File: src/rtl/sub_serial_if.sv
// Handshake/result bundle for the bit-serial subtractor.
// The requester (master) drives start and the operands; the subtractor
// (slave) returns busy, the done pulse and the widened difference.
interface sub_serial_if #(
    parameter int DATA_WIDTH = 4
) ();
    logic                  start;
    logic [DATA_WIDTH-1:0] A;
    logic [DATA_WIDTH-1:0] B;
    logic                  busy;
    logic                  done;
    logic [DATA_WIDTH:0]   sub_result;

    modport master (
        output start, A, B,
        input  busy, done, sub_result
    );

    modport slave (
        input  start, A, B,
        output busy, done, sub_result
    );
endinterface

File: src/rtl/sub_serial.sv
// Bit-serial unsigned subtractor: A - B, one bit per clock, LSB first.
// The result is widened by one bit; the final borrow is the sign bit.
//
// state | meaning
// ------+----------------------------------------------------------
// IDLE  | waiting for start; last result held on sub_result
// SHIFT | one difference bit per edge, DATA_WIDTH edges in total
// DONE  | result published, done high for this single cycle
module sub_serial #(
    parameter int DATA_WIDTH = 4
) (
    input  logic        clk,
    input  logic        rst_n,
    sub_serial_if.slave bus
);

    // Counter must reach DATA_WIDTH-1 without wrapping; keep at least one bit.
    localparam int CNT_W = (DATA_WIDTH > 1) ? $clog2(DATA_WIDTH) : 1;

    typedef enum logic [1:0] {
        IDLE  = 2'd0,
        SHIFT = 2'd1,
        DONE  = 2'd2
    } state_t;

    state_t                state;
    logic [DATA_WIDTH-1:0] a_sr;
    logic [DATA_WIDTH-1:0] b_sr;
    logic [DATA_WIDTH-1:0] res_sr;
    logic                  borrow;
    logic [CNT_W-1:0]      cnt;
    logic [DATA_WIDTH:0]   result_q;
    logic                  busy_q;
    logic                  done_q;

    logic                  diff_bit;
    logic                  borrow_nxt;
    logic [DATA_WIDTH-1:0] res_nxt;

    // One full-subtractor slice on the current LSBs; the new bit enters the
    // result register from the MSB side so after DATA_WIDTH shifts bit 0 is
    // the first one computed.
    always_comb begin
        diff_bit   = a_sr[0] ^ b_sr[0] ^ borrow;
        borrow_nxt = (~a_sr[0] & b_sr[0]) | (~(a_sr[0] ^ b_sr[0]) & borrow);
        res_nxt    = res_sr >> 1;
        res_nxt[DATA_WIDTH-1] = diff_bit;
    end

    // Control FSM with registered busy/done and the published result.
    always_ff @(posedge clk) begin
        if (!rst_n) begin
            state    <= IDLE;
            a_sr     <= '0;
            b_sr     <= '0;
            res_sr   <= '0;
            borrow   <= 1'b0;
            cnt      <= '0;
            result_q <= '0;
            busy_q   <= 1'b0;
            done_q   <= 1'b0;
        end else begin
            case (state)
                IDLE: begin
                    done_q <= 1'b0;
                    if (bus.start) begin
                        a_sr   <= bus.A;
                        b_sr   <= bus.B;
                        res_sr <= '0;
                        borrow <= 1'b0;
                        cnt    <= '0;
                        busy_q <= 1'b1;
                        state  <= SHIFT;
                    end
                end
                SHIFT: begin
                    a_sr   <= a_sr >> 1;
                    b_sr   <= b_sr >> 1;
                    res_sr <= res_nxt;
                    borrow <= borrow_nxt;
                    cnt    <= cnt + CNT_W'(1);
                    if (cnt == CNT_W'(DATA_WIDTH - 1)) begin
                        // Final borrow doubles as the sign of the widened result.
                        result_q <= {borrow_nxt, res_nxt};
                        done_q   <= 1'b1;
                        state    <= DONE;
                    end
                end
                DONE: begin
                    done_q <= 1'b0;
                    busy_q <= 1'b0;
                    state  <= IDLE;
                end
                default: begin
                    done_q <= 1'b0;
                    busy_q <= 1'b0;
                    state  <= IDLE;
                end
            endcase
        end
    end

    assign bus.busy       = busy_q;
    assign bus.done       = done_q;
    assign bus.sub_result = result_q;

endmodule

File: src/flat_wrapper.sv
// flat-port wrapper written by rule: the top's interface ports become plain ports
module sub_serial_flat 
#(
    parameter int DATA_WIDTH = 4
)
  (clk, rst_n, bus_start, bus_A, bus_B, bus_busy, bus_done, bus_sub_result);
  sub_serial_if #(.DATA_WIDTH(DATA_WIDTH)) bus_i ();
  input  logic clk;
  input  logic rst_n;
  input wire logic [$bits(bus_i.start)-1:0] bus_start;
  input wire logic [$bits(bus_i.A)-1:0] bus_A;
  input wire logic [$bits(bus_i.B)-1:0] bus_B;
  output wire logic [$bits(bus_i.busy)-1:0] bus_busy;
  output wire logic [$bits(bus_i.done)-1:0] bus_done;
  output wire logic [$bits(bus_i.sub_result)-1:0] bus_sub_result;
  assign bus_i.start = bus_start;
  assign bus_i.A = bus_A;
  assign bus_i.B = bus_B;
  assign bus_busy = bus_i.busy;
  assign bus_done = bus_i.done;
  assign bus_sub_result = bus_i.sub_result;
  sub_serial #(.DATA_WIDTH(DATA_WIDTH)) u_core (.clk(clk), .rst_n(rst_n), .bus(bus_i));
endmodule
File: config.mk
export PLATFORM = ihp-sg13g2
export DESIGN_NAME = sub_serial_flat
export DESIGN_NICKNAME = d
export VERILOG_FILES = /design/src/rtl/sub_serial_if.sv /design/src/rtl/sub_serial.sv /design/src/flat_wrapper.sv
export SDC_FILE = /design/constraint.sdc
export NUM_CORES = 1
export LEC_CHECK = 0
export BUFFER_PORTS_ARGS = -buffer_cell sg13g2_buf_2
export CAP_MARGIN = 20
export CORE_ASPECT_RATIO = 0.8
export CORE_MARGIN = 20
export CORE_UTILIZATION = 40
export CTS_BUF_LIST = sg13g2_buf_16
export DETAILED_ROUTE_END_ITERATION = 8
export PLACE_DENSITY = 0.58
export SKIP_LAST_GASP = 1
export SYNTH_ARGS = -nofsm -noshare
export SYNTH_HDL_FRONTEND = slang
export SYNTH_SLANG_ARGS = --single-unit
File: constraint.sdc
create_clock -name clk -period 1.7 [get_ports clk]
set_clock_uncertainty 0.2 [all_clocks]
set_input_delay 0.34 -clock clk [delete_from_list [all_inputs] [get_ports clk]]
set_output_delay 0.34 -clock clk [all_outputs]
set_load 0.02 [all_outputs]
# After elaboration in Yosys (flattened, before gate mapping)
# Cells that the tools add are included.
[classes] n_mux=15 n_eq_ne=4 bitwise_logic=8 n_addsub=1 reduce_logical=7
[ops] operator="4-bit one-hot mux with 2 select lines" n=3
[ops] operator="4-bit 2-to-1 mux" n=3
[ops] operator="2-bit AND reduction" n=5
[ops] operator="2-bit one-hot mux with 2 select lines" n=2
[ops] operator="2-bit 2-to-1 mux" n=3
[ops] operator="1-bit one-hot mux with 2 select lines" n=2
[ops] operator="1-bit NOT" n=3
[ops] operator="2-bit by 1-bit adder with 2-bit output, second input constant" n=1
[ops] operator="1-bit AND" n=2
[ops] operator="2-bit by 1-bit == test with 1-bit output, second input constant" n=1
[ops] operator="2-bit == test, second input constant" n=1
[ops] operator="2-bit zero test" n=1
[ops] operator="1-bit 2-to-1 mux" n=2
[ops] operator="2-bit by 1-bit inequality test with 1-bit output, second input constant" n=1
[ops] operator="2-bit inequality test, second input constant" n=1
[ops] operator="2-bit nonzero test" n=1
[ops] operator="1-bit XOR" n=2
[ops] operator="1-bit bitwise OR" n=1
[word_totals] output_inout_bits=7 register_bits=24 elab_cells=44

# Longest topological paths before layout
# Gate-level depths: netlist (run 1).
[depth] ltp_word=5 ltp_mapped=6 ltp_nobuf=4

# Worst setup path after synthesis (run 1)
# No wires, ideal clock.
[synth_timing] path_type="input to register" from="input bus_start" to="register u_core.borrow" t_arrival_ps=778 path_buffers=2 setup_slack_ps=595 path_stages=6 setup_time_ps=126 cell_sequence="nor2_1 or2_1 buf_2 buf_8 nand2_1 a21oi_1"
[synth_between] elab_chain_len=2
[synth_lines] item="start, declared" line_no="flat_wrapper.sv:10" text="input wire logic [$bits(bus_i.start)-1:0] bus_start;"
[synth_lines] item="2-bit inequality test (no line)"
[synth_lines] item="2-bit AND reduction (no line)"
[synth_lines] item="end signal, assigned" line_no="sub_serial.sv:80" text="borrow <= borrow_nxt;"
[synth_lines] item="end, declared" line_no="sub_serial.sv:30" text="logic borrow;"
# Every way passes these cells.
# A chain may end at the register's enable or synchronous reset.

# Final worst setup path (run 1)
[layout_timing] from="register u_core.state[1]" to="register u_core.a_sr[0]"
[layout_between] elab_chain_len=3
[layout_lines] item="start, declared" line_no="sub_serial.sv:26" text="state_t state;"
[layout_lines] item="start signal, assigned" line_no="sub_serial.sv:53" text="state <= IDLE;"
[layout_lines] item="start signal, assigned" line_no="sub_serial.sv:73" text="state <= SHIFT;"
[layout_lines] item="start signal, assigned" line_no="sub_serial.sv:86" text="state <= DONE;"
[layout_lines] item="2-bit by 1-bit == test with 1-bit output or 2-bit zero test (tied branches)" line_no="sub_serial.sv:63" text="case (state)"
[layout_lines] item="2-bit nonzero test (no line) or 2-bit inequality test (tied branches)"
[layout_lines] item="2-bit AND reduction (no line)"
[layout_lines] item="end signal, assigned" line_no="sub_serial.sv:67" text="a_sr <= bus.A;"
[layout_lines] item="end signal, assigned" line_no="sub_serial.sv:77" text="a_sr <= a_sr >> 1;"
[layout_lines] item="end, declared" line_no="sub_serial.sv:27" text="logic [DATA_WIDTH-1:0] a_sr;"
# Several ways; a longest one is shown, not always the timed one.

==> results of run 1 <==
## worst max-delay path, cell delays in order (launching register included)
cell and delay, ns:
dfrbpq_1 0.23, buf_1 0.17, or2_1 0.19, buf_1 0.17
nor2_1 0.07, nor3_1 0.08
## registers in the layout, indices dropped and copies added, names as in the netlist
name                   count
u_core.bus.sub_result      5
u_core.a_sr                4
u_core.b_sr                4
u_core.res_sr              3
u_core.cnt                 2
u_core.state               2
u_core.borrow              1
u_core.bus.busy            1
u_core.bus.done            1
## cells in the final DEF, fill, tap and decap left out, drive strengths merged, types with 4 or more instances in the layout
| cell | netlist | layout |
|---|---|---|
| buf | 7 | 29 |
| nor2 | 24 | 24 |
| dfrbpq | 23 | 23 |
| tiehi | 1 | 23 |
| a21oi | 10 | 10 |
| nor3 | 8 | 8 |
| nand2 | 7 | 7 |
| mux2 | 7 | 7 |
| a22oi | 6 | 6 |
| inv | 4 | 5 |
| nand2b | 5 | 5 |
| nor2b | 4 | 4 |
## logic make-up (layout without fill, tap and decap cells)
| kind of cell | Yosys count | count (layout) | synth area share |
|---|---|---|---|
| AOI/OAI and AO/OA | 19 | 19 | 0.08984 |
| xor gates and xnor gates | 2 | 2 | 0.01425 |
| buffers and inverters | 11 | 34 | 0.05700 |
| DFF | 23 | 23 | 0.5530 |
| muxes | 7 | 7 | 0.06234 |
| other | 1 | 23 | 0.003562 |
| and+or+nand+nor | 54 | 54 | 0.2200 |
## power groups by stage
stage | combinational [µW] | sequential, µW | clock (µW)
after floorplan | 60.2 | 775 | 0
after global placement | 76.6 | 777 | 0
after detailed placement | 76.9 | 777 | 0
after CTS | 77.3 | 772 | 604
after global routing | 89.7 | 775 | 623
final | 76.6 | 772 | 591
## metal layers
metal | up-vias | global-route usage | routed length [µm]
Metal5 | - | 0 | 0
Metal4 | 0 | 0 | 0
Metal3 | 0 | 0.06078 | 1337
Metal2 | 344 | 0.09931 | 1691
Metal1 | 482 | - | -
## metrics by stage
stage | hold WS (ns) | cell area [µm²] | setup slack (ns) | utilization | total power, µW
final | 0.08552 | 2540 | 0.4548 | 0.5303 | 1440
after global routing | 0.1107 | 2540 | 0.3037 | 0.5303 | 1487
after CTS | 0.08956 | 2540 | 0.4259 | 0.5303 | 1453
after detailed placement | 0.08416 | 2308 | 0.3484 | 0.4818 | 854.3
after global placement | 0.08288 | 2308 | 0.3818 | 0.4818 | 853.9
after floorplan | 0.07418 | 2197 | 0.5952 | - | 835.3
## worst min-delay path by stage
stage	from	endpoint	slack, ns
after global placement	u_core.bus.done	u_core.bus.done	0.08
after detailed placement	u_core.bus.done	u_core.bus.done	0.08
final	u_core.bus.done	u_core.bus.done	0.09
after CTS	u_core.bus.done	u_core.bus.done	0.09
after floorplan	u_core.res_sr[1]	u_core.bus.sub_result[0]	0.07
after global routing	u_core.res_sr[1]	u_core.bus.sub_result[0]	0.11
## final cells by class
type	instances	area [µm²]
clock buffer	5	226.8
clock inverter	1	5.443
tie	23	166.9
fill	283	2250
inverter	4	21.77
sequential	23	1127
timing repair buffer	24	205.0
multi-input combinational	82	787.4
==> flow_summary_export.csv, run 1 <==
group,metric,value,unit
run_status,status,"complete, no violations",
layout,diodes,0,
clocking,cts.sinks,23,
logic_synthesis,ys_top_cells_by_count,"24 x nor2_1, 23 x dfrbpq_1, 10 x a21oi_1, 8 x nor3_1",
clocking,postCtsSetupRepairBufs,0,
floorplan,rows,16,
logic_synthesis,syn_inst,117,
timing,tightest_slew,0.2372,ns
timing,drv_fanout,0,
logic_synthesis,synth-seq-cells,23,
timing,rsz0062_at_grt,"no",
worst_setup_path,critical_path_arrival,1.05,ns
timing,hold_viol_final,0,
grt,grt_max_degree,9,
layout,nets,174,
worst_setup_path,r2r_start,"u_core.state[1]",
power,clkPwrFrac,0.411,
layout,areaGrowthSynthToFinish,24.67,%
clocking,hold_buffers,0,
worst_setup_path,rrSetupSlack,0.45,ns
route,vias_per_cell,5.099,
worst_setup_path,worst_ep_required_time,1.50,ns
route,firstDrtPassIters,2,
grt,grt_overflow,0,
clocking,cts_root_buffer,"buf_16",
timing,post-route-period-util,0.7325,
worst_setup_path,reg2regPathDepth,5,
grt,grt_pass1_vias,909,
floorplan,die-area,12440,µm²
min_path,hold_path_class,"flop to flop",
power,swShare,0.1484,
clocking,cts_tree,"built",
logic_synthesis,syn_area_per_cell,17.42,µm²
logic_synthesis,synthDistinctLibCells,23,
floorplan,fp.coreArea,4790,µm²
floorplan,die_h,103.8,µm
route,wl_per_cell,18.69,µm
worst_setup_path,startpoint,"u_core.state[1]",
layout,drive_above_1_share,0.1481,
clocking,cts_resized,0,
logic_synthesis,synth_top_area_frac,0.5530,
floorplan,dieWidth,119.8,µm
grt,grt_pass1_wl,5335,µm
clocking,clock_latency,0.13,ns
logic_synthesis,yosysWarnings,1,
route,postRouteAntennaNets,0,
timing,min_period,1.245,ns
clocking,cts_buffers,5,
timing,fin_tns_setup,0,ns
logic_synthesis,netlist_top_cells_area,"dfrbpq_1 55%, nor2_1 8.5%, mux2_1 6.2%",
route,vias,826,
worst_setup_path,cp_max_fo,7,
worst_setup_path,endpoint,"u_core.a_sr[0]",
place,place_congestion,0.4758,
layout,final_cells,162,
min_path,worstHoldPathCells,2,
worst_setup_path,r2r-end,"u_core.a_sr[0]",
worst_setup_path,worst_setup_path_start_kind,"flop",
route,finalWirelength,3028,µm
floorplan,initial_core_util,0.4254,
job,maxCapViolCount,0,
clocking,path_clk_slew,0.02,ns
power,powerDensity,566.9,nW/µm²
logic_synthesis,synth.yosys.seq_area_share,0.5530,
timing,maxSlewViolCount,0,
power,intPower,1226,µW
power,power.switching,213.7,µW
route,drc,0,
place,portBuffers,17,
timing,clock.fmax,0.8031,GHz
power,vdd_drop_max,6.784,mV
worst_setup_path,path_class,"flop to flop",
logic_synthesis,yosysTopAreaCell,"dfrbpq_1",
floorplan,io_pins,18,
route,drt_iter0_drc,19,
place,dp_hpwl,2361,µm
logic_synthesis,synthFlopType,"dfrbpq_1",
clocking,clockBufferDepth,2,
power,pwr-share-seq,0.536,
power,combPwrFrac,0.053,
grt,antenna_found_initial,0,
place,dpl.cell_count,156,
timing,max_slew_margin,0.9054,
logic_synthesis,yosysMostFrequentCell,"nor2_1",
clocking,h-tree-depth,2,
worst_setup_path,endpoint_kind,"flop",
timing,final-setup-viol-count,0,
power,leakagePower,0.1522,µW
grt,grtUsageTotal,0.03885,
floorplan,taps,0,
logic_synthesis,synth_area,2038,µm²
No activity file was read; power rests on OpenSTA's default activity.
==> run 2: changes to the inputs <==
clock period = 1.25 ns   (was 1.7 ns; I/O delays follow)
==> flow_summary_export.csv, run 2 (same netlist as run 1, synthesis figures left out) <==
group,metric,value,unit
route,drc,0,
place,pre_cts_ws,0.06834,ns
clocking,clockBufferDepth,2,
layout,nets,177,
timing,hold_viol_final,0,
clocking,cts.sinks,23,
worst_setup_path,worst_setup_path_start_kind,"flop",
layout,final_cell_mix,"24 x nor2_1, 23 x dfrbpq_1, 23 x tiehi",
worst_setup_path,worst_ep_required_time,1.06,ns
worst_setup_path,endpoint,"u_core.bus.sub_result[3]",
route,wl_per_cell,18.30,µm
clocking,cts_buffers,5,
worst_setup_path,cp_top_family,"simple AND/OR/NAND/NOR gates",
floorplan,rows,16,
grt,grt_pass1_vias,934,
route,postRouteAntennaNets,0,
worst_setup_path,endpoint_kind,"flop",
worst_setup_path,startpoint,"u_core.state[0]",
layout,layout_commonest_cell,"nor2_1",
timing,min_period,1.123,ns
clocking,h-tree-depth,2,
worst_setup_path,critical_path_arrival,0.94,ns
layout,areaGrowthSynthToFinish,25.91,%
worst_setup_path,path_class,"flop to flop",
route,vias,849,
floorplan,initial_core_util,0.4254,
timing,setup_slack,0.1269,ns
grt,antenna_found_initial,0,
timing,fin_tns_setup,0,ns
timing,max_slew_margin,0.9125,
timing,rsz0062_at_grt,"no",
worst_setup_path,worstPathCellList,"nor2b_2 > and3_2 > buf_2 > nand2b_1 > a21oi_1",
min_path,hold_path_class,"input pin to flop",
power,vdd_drop_max,7.748,mV
clocking,cts_root_buffer,"buf_16",
run_status,status,"complete, no violations",
timing,drv_fanout,0,
clocking,postCtsSetupRepairBufs,0,
worst_setup_path,path_buf_inv,1,
power,leakagePower,0.1503,µW
grt,grtUsageTotal,0.03768,
worst_setup_path,crit_cells,5,
worst_setup_path,critPathSlowestCell,"dfrbpq_1",
clocking,hold_buffers,0,
worst_setup_path,r2r-end,"u_core.bus.sub_result[3]",
grt,grt_max_degree,9,
worst_setup_path,reg2regPathDepth,5,
place,portBuffers,17,
clocking,path_clk_slew,0.02,ns
floorplan,die-area,12440,µm²
place,dp_hpwl,2346,µm
worst_setup_path,rrSetupSlack,0.13,ns
route,finalWirelength,3019,µm
grt,grt_overflow,0,
place,place_congestion,0.4716,
timing,final-setup-viol-count,0,
route,drt_iter0_drc,42,
floorplan,taps,0,
layout,drive_above_1_share,0.1576,
clocking,clock_latency,0.13,ns
timing,post-route-period-util,0.8985,
timing,clock.fmax,0.8904,GHz
floorplan,io_pins,18,
worst_setup_path,cp_slowest_stage_delay,0.20,ns
clocking,cts_tree,"built",
route,firstDrtPassIters,4,
job,maxCapViolCount,0,
clocking,cts_resized,0,
floorplan,fp.coreArea,4790,µm²
worst_setup_path,r2r_start,"u_core.state[0]",
timing,maxSlewViolCount,0,
route,vias_per_cell,5.145,
layout,fill_cells,283,
power,powerDensity,764.5,nW/µm²
timing,tightest_slew,0.2194,ns
layout,diodes,0,
floorplan,die_h,103.8,µm
floorplan,dieWidth,119.8,µm
layout,largest_register_ffs,5,
worst_setup_path,cp_max_fo,8,
grt,grt_pass1_wl,5104,µm
[run 2: changes by cell type in the layout (fill, tap and decap cells not counted), sizes merged]
cell  delta
buf      +3
[run 2: power breakdown]
part	total, µW	switching (µW)	internal (µW)
Clock	804	220	584
Combinational	108	57.1	51.1
Sequential	1050	14.6	1030
[run 2: layout make-up]
type	count	area, µm²	share of cell area
flip-flops and latches	23	1127	0.4392
repair buffers	27	230.4	0.08982
inverters	4	21.77	0.008487
multi-input cells	82	787.4	0.3069
clock inverters	1	5.443	0.002122
clock buffers	5	226.8	0.08840
tie cells	23	166.9	0.06506
[run 2: worst min path at each step]
stage                                start                       end  cells past startpoint
final                                rst_n           u_core.state[1]                      2
after global routing                 rst_n           u_core.state[1]                      2
after CTS                            rst_n           u_core.state[1]                      2
after detailed placement   u_core.bus.done           u_core.bus.done                      2
after global placement     u_core.bus.done           u_core.bus.done                      2
after floorplan           u_core.res_sr[1]  u_core.bus.sub_result[0]                      2
[run 2: stage by stage]
step | total power (µW) | util | instances | cell area [µm²] | hold slack, ns
after floorplan | 1136 | - | 139 | 2197 | 0.07418
after global placement | 1163 | 0.4871 | 159 | 2333 | 0.08168
after detailed placement | 1164 | 0.4871 | 159 | 2333 | 0.09111
after CTS | 1974 | 0.5356 | 165 | 2566 | 0.07181
after global routing | 2017 | 0.5356 | 165 | 2566 | 0.07895
final | 1961 | 0.5356 | 165 | 2566 | 0.07789
[run 2: worst reg2reg max path, delay by kind of cell, from the launching register on]
| family | cells | stage delay [ns] |
|---|---|---|
| simple gates | 3 | 0.44 |
| flops | 1 | 0.20 |
| buf+inv | 1 | 0.12 |
| compound gates | 1 | 0.05 |
[run 2: routing by layer]
| layer | vias to the layer above | routed length (µm) | track usage |
|---|---|---|---|
| Metal5 | - | 0 | 0 |
| Metal2 | 358 | 1657 | 0.09661 |
| Metal4 | 0 | 8 | 0 |
| Metal3 | 4 | 1354 | 0.05874 |
| Metal1 | 487 | - | - |
==> run 3: changes to the inputs <==
ABC_AREA = 1   (was unset)
CORE_ASPECT_RATIO = unset   (was 0.8)
MAX_ROUTING_LAYER = Metal4   (was unset)
PLACE_DENSITY = 0.59   (was 0.58)
==> flow_summary_export.csv, run 3 <==
group,metric,value,unit
run_status,status,"complete, no violations",
logic_synthesis,syn_inst,116,
floorplan,dieWidth,109.0,µm
route,wl_per_cell,19.66,µm
layout,areaGrowthSynthToFinish,31.30,%
timing,final-setup-viol-count,0,
floorplan,die_h,109.0,µm
timing,clock.fmax,0.9059,GHz
layout,diodes,0,
job,maxCapViolCount,0,
route,firstDrtPassIters,4,
logic_synthesis,synth_top_area_frac,0.5909,
timing,setup_slack,0.1461,ns
floorplan,rows,17,
floorplan,die-area,11890,µm²
clocking,path_clk_slew,0.02,ns
place,portBuffers,17,
worst_setup_path,critical_path_arrival,0.91,ns
clocking,cts.sinks,23,
logic_synthesis,yosysWarnings,1,
timing,post-route-period-util,0.8831,
timing,tightest_slew,0.2810,ns
route,vias_per_cell,5.310,
logic_synthesis,syn_area_per_cell,16.44,µm²
route,finalWirelength,3303,µm
min_path,hold_path_class,"flop to flop",
clocking,cts_tree,"built",
logic_synthesis,ys_top_cells_by_count,"23 x dfrbpq_1, 18 x nand2_1, 18 x o21ai_1, 15 x a21oi_1",
timing,drv_fanout,0,
place,place_congestion,0.6080,
place,pre_cts_ws,0.1394,ns
route,vias,892,
timing,hold_viol_final,0,
grt,grt_overflow,0,
route,drt_iter0_drc,71,
logic_synthesis,synth_area,1907,µm²
clocking,clock_latency,0.13,ns
clocking,h-tree-depth,2,
layout,final_area,2504,µm²
floorplan,fp.coreArea,4411,µm²
worst_setup_path,endpoint_kind,"flop",
clocking,clockBufferDepth,2,
floorplan,io_pins,18,
layout,drive_above_1_share,0.1845,
worst_setup_path,worst_setup_path_start_kind,"flop",
worst_setup_path,cp_slowest_stage_delay,0.21,ns
timing,fin_tns_setup,0,ns
logic_synthesis,synth.yosys.seq_area_share,0.5909,
worst_setup_path,worstPathCellList,"inv_4 > nand2_2 > nor2_2 > buf_1 > buf_1 > a21oi_1",
grt,grt_max_degree,9,
worst_setup_path,cp_common_cell,"buf_1",
place,dp_hpwl,2538,µm
route,drc,0,
clocking,hold_buffers,0,
layout,nets,180,
logic_synthesis,synth-seq-cells,23,
layout,fill_cells,245,
timing,max_slew_margin,0.8879,
clocking,cts_root_buffer,"buf_16",
min_path,worstHoldPathCells,2,
grt,antenna_found_initial,0,
grt,grt_pass1_vias,965,
layout,largest_register_ffs,5,
logic_synthesis,synthFlopType,"dfrbpq_1",
timing,maxSlewViolCount,0,
logic_synthesis,yosysTopAreaCell,"dfrbpq_1",
grt,grtUsageTotal,0.05892,
logic_synthesis,synthDistinctLibCells,17,
worst_setup_path,path_class,"flop to flop",
floorplan,initial_core_util,0.4323,
clocking,postCtsSetupRepairBufs,0,
worst_setup_path,critPathSlowestCell,"dfrbpq_1",
place,placed_area,2272,µm²
power,powerDensity,785.6,nW/µm²
logic_synthesis,netlist_top_cells_area,"dfrbpq_1 59%, o21ai_1 8.6%, a21oi_1 7.1%",
clocking,cts_buffers,5,
clocking,cts_resized,0,
timing,min_period,1.104,ns
logic_synthesis,yosysMostFrequentCell,"dfrbpq_1",
floorplan,taps,0,
power,leakagePower,0.1324,µW
power,vdd_drop_max,4.385,mV
timing,rsz0062_at_grt,"no",
worst_setup_path,cp_max_fo,8,
route,postRouteAntennaNets,0,
worst_setup_path,worst_ep_required_time,1.06,ns
grt,grt_pass1_wl,5515,µm
worst_setup_path,reg2regPathDepth,6,
layout,final_cell_mix,"23 x dfrbpq_1, 23 x tiehi, 18 x o21ai_1, 18 x nand2_1, 17 x buf_2",
==> run 3: cell count changes after synthesis, sizes merged, moves of 7 or more <==
cell,delta
inv,+8
mux2,-7
o21ai,+15
nor3,-7
nor2,-12
nand2,+14
==> run 3: through the flow <==
| step | hold slack, ns | std cells | power (µW) | utilization |
|---|---|---|---|---|
| after floorplan | 0.06170 | 138 | 1127 | - |
| after global placement | 0.07360 | 162 | 1164 | 0.5150 |
| after detailed placement | 0.07833 | 162 | 1168 | 0.5150 |
| after CTS | 0.08322 | 168 | 1981 | 0.5677 |
| after global routing | 0.1089 | 168 | 2024 | 0.5677 |
| final | 0.08055 | 168 | 1967 | 0.5677 |
==> run 3: path summary, 6_finish.rpt <==
path,from,endpoint,slack (ns)
min,u_core.bus.busy,u_core.bus.busy,0.08
min reg2reg,u_core.bus.busy,u_core.bus.busy,0.08
max reg2reg,u_core.state[1],u_core.bus.sub_result[1],0.15
max,u_core.state[1],u_core.bus.sub_result[1],0.15
==> run 3: worst max-delay path, delay by kind of cell (launching register included) <==
family / cells / cell delay (ns)
AO/OA/AOI/OAI: 1 / 0.07
buffers and inverters: 3 / 0.34
flip-flops: 1 / 0.21
AND/OR/NAND/NOR: 2 / 0.15
==> run 3: kinds of logic after synthesis <==
kind of cell    count (synthesis)  synth area share
compound gates                 39            0.1921
flops                          23            0.5909
other cells                     1          0.003806
simple gates                   40            0.1703
buf+inv                        13           0.04282
==> run 3: per-layer routing <==
layer   wire [µm]  track usage  share of wire
Metal3       1485      0.06603           0.45
Metal5          0            -              0
Metal4         48            0          0.015
Metal2       1768       0.1082           0.54
==> run 3: area by class of cell <==
cell class | count | area [µm²] | share of cell area
clock buffers | 5 | 226.8 | 0.09058
multi-input cells | 79 | 691.3 | 0.2761
clock inverters | 1 | 5.443 | 0.002174
repair buffers | 25 | 212.3 | 0.08478
inverters | 12 | 74.39 | 0.02971
tie cells | 23 | 166.9 | 0.06667
flip-flops and latches | 23 | 1127 | 0.4500
==> run 3: where the power goes <==
part,internal (µW),switching [µW]
registers,1040,15.2
clock network,584,220
logic,38.6,68.8
total,1660,304
